==> src/rtl/adder_pkg.sv <==
// Shared definitions for the digit-serial adder: FSM state encoding and a
// constant-evaluable ceil(log2) helper used to size the digit counter.
package adder_pkg;

    localparam logic [1:0] ST_IDLE = 2'd0;
    localparam logic [1:0] ST_RUN  = 2'd1;
    localparam logic [1:0] ST_DONE = 2'd2;

    function automatic int clog2(input int value);
        int result;
        int remaining;
        result    = 0;
        remaining = value - 1;
        while (remaining > 0) begin
            result++;
            remaining = remaining >> 1;
        end
        return result;
    endfunction

endpackage

==> src/rtl/digit_serial_adder_ripple_slice.sv <==
// Combinational DIGIT-bit ripple-carry slice; the only adder hardware in the
// digit-serial datapath.
module ripple_slice #(
    parameter int DIGIT = 4
) (
    input  logic [DIGIT-1:0] a_i,
    input  logic [DIGIT-1:0] b_i,
    input  logic             cin_i,
    output logic [DIGIT-1:0] s_o,
    output logic             cout_o
);

    logic carry;

    always_comb begin
        s_o   = '0;
        carry = cin_i;
        for (int i = 0; i < DIGIT; i++) begin
            s_o[i] = a_i[i] ^ b_i[i] ^ carry;
            carry  = (a_i[i] & b_i[i]) | (carry & (a_i[i] ^ b_i[i]));
        end
        cout_o = carry;
    end

endmodule

==> src/rtl/digit_serial_adder.sv <==
// Multi-cycle WIDTH-bit adder, DIGIT bits per clock through one ripple slice.
// Define ADDER_OVF_EN to add the registered signed-overflow output ovf.
module digit_serial_adder
    import adder_pkg::*;
#(
    parameter int WIDTH = 16,
    parameter int DIGIT = 4
) (
    input  logic             clk,
    input  logic             rst,
    input  logic             in_valid,
    output logic             in_ready,
    input  logic [WIDTH-1:0] a,
    input  logic [WIDTH-1:0] b,
    input  logic             cin,
    output logic             out_valid,
    input  logic             out_ready,
`ifdef ADDER_OVF_EN
    output logic             ovf,
`endif
    output logic [WIDTH-1:0] s,
    output logic             cout
);

    localparam int N  = WIDTH / DIGIT;
    localparam int CW = (clog2(N) > 0) ? clog2(N) : 1;

    logic [1:0]       state_q, state_d;
    logic [CW-1:0]    cnt_q, cnt_d;
    logic [WIDTH-1:0] aSh_q, aSh_d;
    logic [WIDTH-1:0] bSh_q, bSh_d;
    logic             carry_q, carry_d;
    logic [WIDTH-1:0] s_q, s_d;
    logic             cout_q, cout_d;
`ifdef ADDER_OVF_EN
    logic             ovf_q, ovf_d;
`endif

    logic [DIGIT-1:0] sliceS;
    logic             sliceCout;
    logic             lastDigit;
    int               digitBase;

    ripple_slice #(.DIGIT(DIGIT)) uSlice (
        .a_i    (aSh_q[DIGIT-1:0]),
        .b_i    (bSh_q[DIGIT-1:0]),
        .cin_i  (carry_q),
        .s_o    (sliceS),
        .cout_o (sliceCout)
    );

    assign lastDigit = (cnt_q == CW'(N - 1));
    assign in_ready  = (state_q == ST_IDLE);
    assign out_valid = (state_q == ST_DONE);
    assign s         = s_q;
    assign cout      = cout_q;
`ifdef ADDER_OVF_EN
    assign ovf       = ovf_q;
`endif

    // Operands shift right so the current digit always sits in the low DIGIT bits;
    // on the final digit those low bits carry the original sign bits for ovf.
    always_comb begin
        state_d   = state_q;
        cnt_d     = cnt_q;
        aSh_d     = aSh_q;
        bSh_d     = bSh_q;
        carry_d   = carry_q;
        s_d       = s_q;
        cout_d    = cout_q;
`ifdef ADDER_OVF_EN
        ovf_d     = ovf_q;
`endif
        digitBase = int'(cnt_q) * DIGIT;
        case (state_q)
            ST_IDLE: begin
                if (in_valid && in_ready) begin
                    aSh_d   = a;
                    bSh_d   = b;
                    carry_d = cin;
                    cnt_d   = '0;
                    s_d     = '0;
                    cout_d  = 1'b0;
`ifdef ADDER_OVF_EN
                    ovf_d   = 1'b0;
`endif
                    state_d = ST_RUN;
                end
            end
            ST_RUN: begin
                s_d[digitBase +: DIGIT] = sliceS;
                carry_d = sliceCout;
                aSh_d   = aSh_q >> DIGIT;
                bSh_d   = bSh_q >> DIGIT;
                cnt_d   = cnt_q + 1'b1;
                if (lastDigit) begin
                    cout_d  = sliceCout;
`ifdef ADDER_OVF_EN
                    ovf_d   = (aSh_q[DIGIT-1] == bSh_q[DIGIT-1]) &&
                              (sliceS[DIGIT-1] != aSh_q[DIGIT-1]);
`endif
                    state_d = ST_DONE;
                end
            end
            ST_DONE: begin
                if (out_ready) begin
                    state_d = ST_IDLE;
                end
            end
            default: begin
                state_d = ST_IDLE;
            end
        endcase
    end

    always_ff @(posedge clk) begin
        if (rst) begin
            state_q <= ST_IDLE;
            cnt_q   <= '0;
            aSh_q   <= '0;
            bSh_q   <= '0;
            carry_q <= 1'b0;
            s_q     <= '0;
            cout_q  <= 1'b0;
`ifdef ADDER_OVF_EN
            ovf_q   <= 1'b0;
`endif
        end else begin
            state_q <= state_d;
            cnt_q   <= cnt_d;
            aSh_q   <= aSh_d;
            bSh_q   <= bSh_d;
            carry_q <= carry_d;
            s_q     <= s_d;
            cout_q  <= cout_d;
`ifdef ADDER_OVF_EN
            ovf_q   <= ovf_d;
`endif
        end
    end

endmodule

==> config.mk <==
export PLATFORM = ihp-sg13g2
export DESIGN_NAME = digit_serial_adder
export DESIGN_NICKNAME = d
export VERILOG_FILES = /design/src/rtl/adder_pkg.sv /design/src/rtl/digit_serial_adder_ripple_slice.sv /design/src/rtl/digit_serial_adder.sv
export SDC_FILE = /design/constraint.sdc
export NUM_CORES = 1
export LEC_CHECK = 0
export ABC_CLOCK_PERIOD_IN_PS = 1600
export BUFFER_PORTS_ARGS = -buffer_cell sg13g2_buf_4
export CORE_AREA = 20 20 118 121
export CTS_CLUSTER_DIAMETER = 150
export DETAILED_ROUTE_END_ITERATION = 6
export DIE_AREA = 0 0 138 141
export MAX_ROUTING_LAYER = Metal4
export PLACE_DENSITY = 0.78
export SLEW_MARGIN = 5
export SYNTH_ARGS = -nofsm -noshare
export SYNTH_HDL_FRONTEND = slang
export SYNTH_SLANG_ARGS = --single-unit
==> constraint.sdc <==
create_clock -name clk -period 1.6 [get_ports clk]
set_clock_uncertainty 0.15 [all_clocks]
set_input_delay 0.24 -clock clk [delete_from_list [all_inputs] [get_ports clk]]
set_output_delay 0.24 -clock clk [all_outputs]
set_load 0.005 [all_outputs]
==> results.sh <==
export IMPL_drive_gt1_share_pct=16.39
export IMPL_post_place_ws_ns=0.2601
export IMPL_rsz0062_at_grt="no"
export IMPL_gr_total_overflow=0
export IMPL_yosys_top_cells_count="68 x nor2_1, 54 x dfrbpq_1, 28 x nor3_1, 25 x mux2_1, 19 x nand3_1"
export IMPL_dominantRegCellSynth="dfrbpq_1"
export IMPL_coreArea_um2=9576
export IMPL_cts_resized=0
export IMPL_combPwrFrac_pct=11.8
export IMPL_ioPinCount=56
export IMPL_clk_path_buf_depth=2
export IMPL_globalplace_congestion=0.6513
export IMPL_synth_top_area_share_pct=52.77
export IMPL_finalSetupTns_ns=0
export IMPL_die_area_um2=19460
export IMPL_crit_fanout=8
export IMPL_drc=0
export IMPL_slowest_stage="dlygate4sd3_1"
export IMPL_synth_seq_cells=54
export IMPL_clk_latency_ns=0.23
export IMPL_fin_cells=427
export IMPL_worst_slew_pin_slew_ns=0.3104
export IMPL_hold_class="in -> reg"
export IMPL_first_iter_violations=102
export IMPL_synth_area_per_cell_um2=16.82
export IMPL_end_kind="flop"
export IMPL_synth_area_leaders="dfrbpq_1 53%, nor2_1 9.8%, mux2_1 9.0%, nor3_1 5.1%, nand3_1 3.4%"
export IMPL_ir_drop_mv=4.581
export IMPL_clkPwrFrac_pct=18.0
export IMPL_worst_slack_ns=0.2109
export IMPL_internal_power_mw=2.284
export IMPL_die_h_um=141
export IMPL_setup_viol=0
export IMPL_finalCriticalPeriod_ns=1.389
export IMPL_wl_per_cell_um=21.20
export IMPL_dp_hpwl_um=7161
export IMPL_ant_nets=0
export IMPL_final_nets=464
export IMPL_fin_crit_sh_pct=86.82
export IMPL_cts_buffers=9
export IMPL_setup_worst_path_class="in -> reg"
export IMPL_num_rows=26
export IMPL_status="finished, final reports clean"
export IMPL_holdWs_ns=0.03359
export IMPL_taps=0
export IMPL_cpPeakStageDelay_ns=0.35
export IMPL_finalPower_mw=2.771
export IMPL_antenna_found_initial=0
export IMPL_crit_chain="dlygate4sd3_1, buf_4, buf_1, nor2_1, a221oi_1, o21ai_1"
export IMPL_grt_max_degree=9
export IMPL_ys_types=29
export IMPL_wl_um=9051
export IMPL_syn_instance_count=298
export IMPL_slew_limit_headroom_pct=87.62
export IMPL_die_w_um=138
export IMPL_max_cap_viol_count=0
export IMPL_seq_power_share_pct=70.2
export IMPL_cp_start_kind="primary input"
export IMPL_initial_utilization_pct=52.35
export IMPL_io_buffers=55
export IMPL_p_leak_nw=231.9
export IMPL_clk_pin_slew_ns=0.05
export IMPL_p_sw_mw=0.4871
export IMPL_arrival_ns=1.34
export IMPL_via_count=2283
export IMPL_grt_pass1_vias=2405
export IMPL_worst_ep_required_time_ns=1.56
export IMPL_drv_fanout=0
export IMPL_htree_levels=3
export IMPL_cts_tree="done"
export IMPL_cts_sinks=54
export IMPL_grt_usage_pct=9.280
export IMPL_clockRootBuffer="buf_4"
export IMPL_hold_viol=0
export IMPL_path_delay_family="buffers and inverters"
export IMPL_n_antenna_cell=0
export IMPL_fmax_ghz=0.7199
export IMPL_powerDensity_nw_per_um2=432.4
export IMPL_switching_share_pct=17.58
export IMPL_synth_most_common_cell="nor2_1"
export IMPL_synth_warnings=1
export IMPL_placedCellCount=415
export IMPL_area_growth_pct=27.83
export IMPL_grt_pass1_wl_um=14780
export IMPL_seq_area_frac_synth_pct=52.77
export IMPL_syn_area_um2=5013
export IMPL_viasPerCell=5.347
export IMPL_dr_pass1_iters=4
export IMPL_critPathBufInv=3
export IMPL_slew_violations=0
export IMPL_yosysTopAreaCell="dfrbpq_1"
## through the flow
step,util (%),area [um^2]
3_5_place_dp,65.27,6251
6_report,66.92,6408
3_3_place_gp,65.27,6251
4_1_cts,66.75,6392
5_1_grt,66.92,6408
2_1_floorplan,-,5398
## power groups by stage
| stage | Sequential (mW) | Combinational, mW | Clock (mW) |
|---|---|---|---|
| floorplan | 1.96 | 0.211 | 0 |
| global placement | 1.97 | 0.319 | 0 |
| detailed placement | 1.97 | 0.324 | 0 |
| CTS | 1.94 | 0.325 | 0.517 |
| global route | 1.95 | 0.363 | 0.561 |
| finish | 1.95 | 0.326 | 0.500 |
## cells by family after synthesis
family	synth area share, %
simple gates	25.37
flops	52.77
compound gates	7.339
mux	9.049
buf+inv	3.294
xor+xnor	2.027
other cells	0.1448
## cell usage in the layout, fill, tap and decap left out, drive strengths merged
cell,n
and3,2
or2,4
buf,89
nand2,14
dlygate4sd3,1
mux2,25
a221oi,2
nand3b,1
nor2,68
a22oi,12
nor3,29
and2,4
nor4,2
inv,8
dfrbpq,54
nand3,19
a21oi,14
o21ai,7
xnor2,5
tiehi,54
nand2b,6
xor2,2
nor2b,3
a21o,1
and4,1
## path summary, 6_finish.rpt
check,from,to,slack [ns],cells after the start
setup / recovery,rst,s[3],0.21,6
hold / removal,a[15],aSh_q[15],0.03,3
setup reg to reg,carry_q,s[3],0.24,5
hold reg to reg,s[3],s[3],0.15,2
## sequential cells by signal, summed over array words and instances, names as in the netlist
signal / cells
state_q: 2
cout: 1
carry_q: 1
s: 16
aSh_q: 16
bSh_q: 16
cnt_q: 2
## final cells by class
cell class | count | area (um^2)
clock buffer | 9 | 130.6
clock inverter | 2 | 10.89
fill | 490 | 3168
inverter | 6 | 32.66
multi-input combinational | 221 | 2195
sequential | 54 | 2645
tie | 54 | 391.9
timing repair buffer | 81 | 1002
## metal layers
layer,GRT usage (%),wire (um),up-vias
Metal2,17.36,5004,990
Metal1,-,-,1269
Metal4,0,143,0
Metal3,10.15,3902,24
Metal5,-,0,-
## what timing repair did
action	in CTS	in global routing
setup endpoints to repair	0	0
hold buffers	0	1
hold endpoints to repair	0	1
setup buffers	0	0
## worst register-to-register path: stages (launching register included)
cell	delay, ns
dfrbpq_1	0.24
a21oi_2	0.10
o21ai_1	0.22
nand3_1	0.13
a221oi_1	0.28
o21ai_1	0.12
No activity file was read; power rests on OpenSTA's default activity.
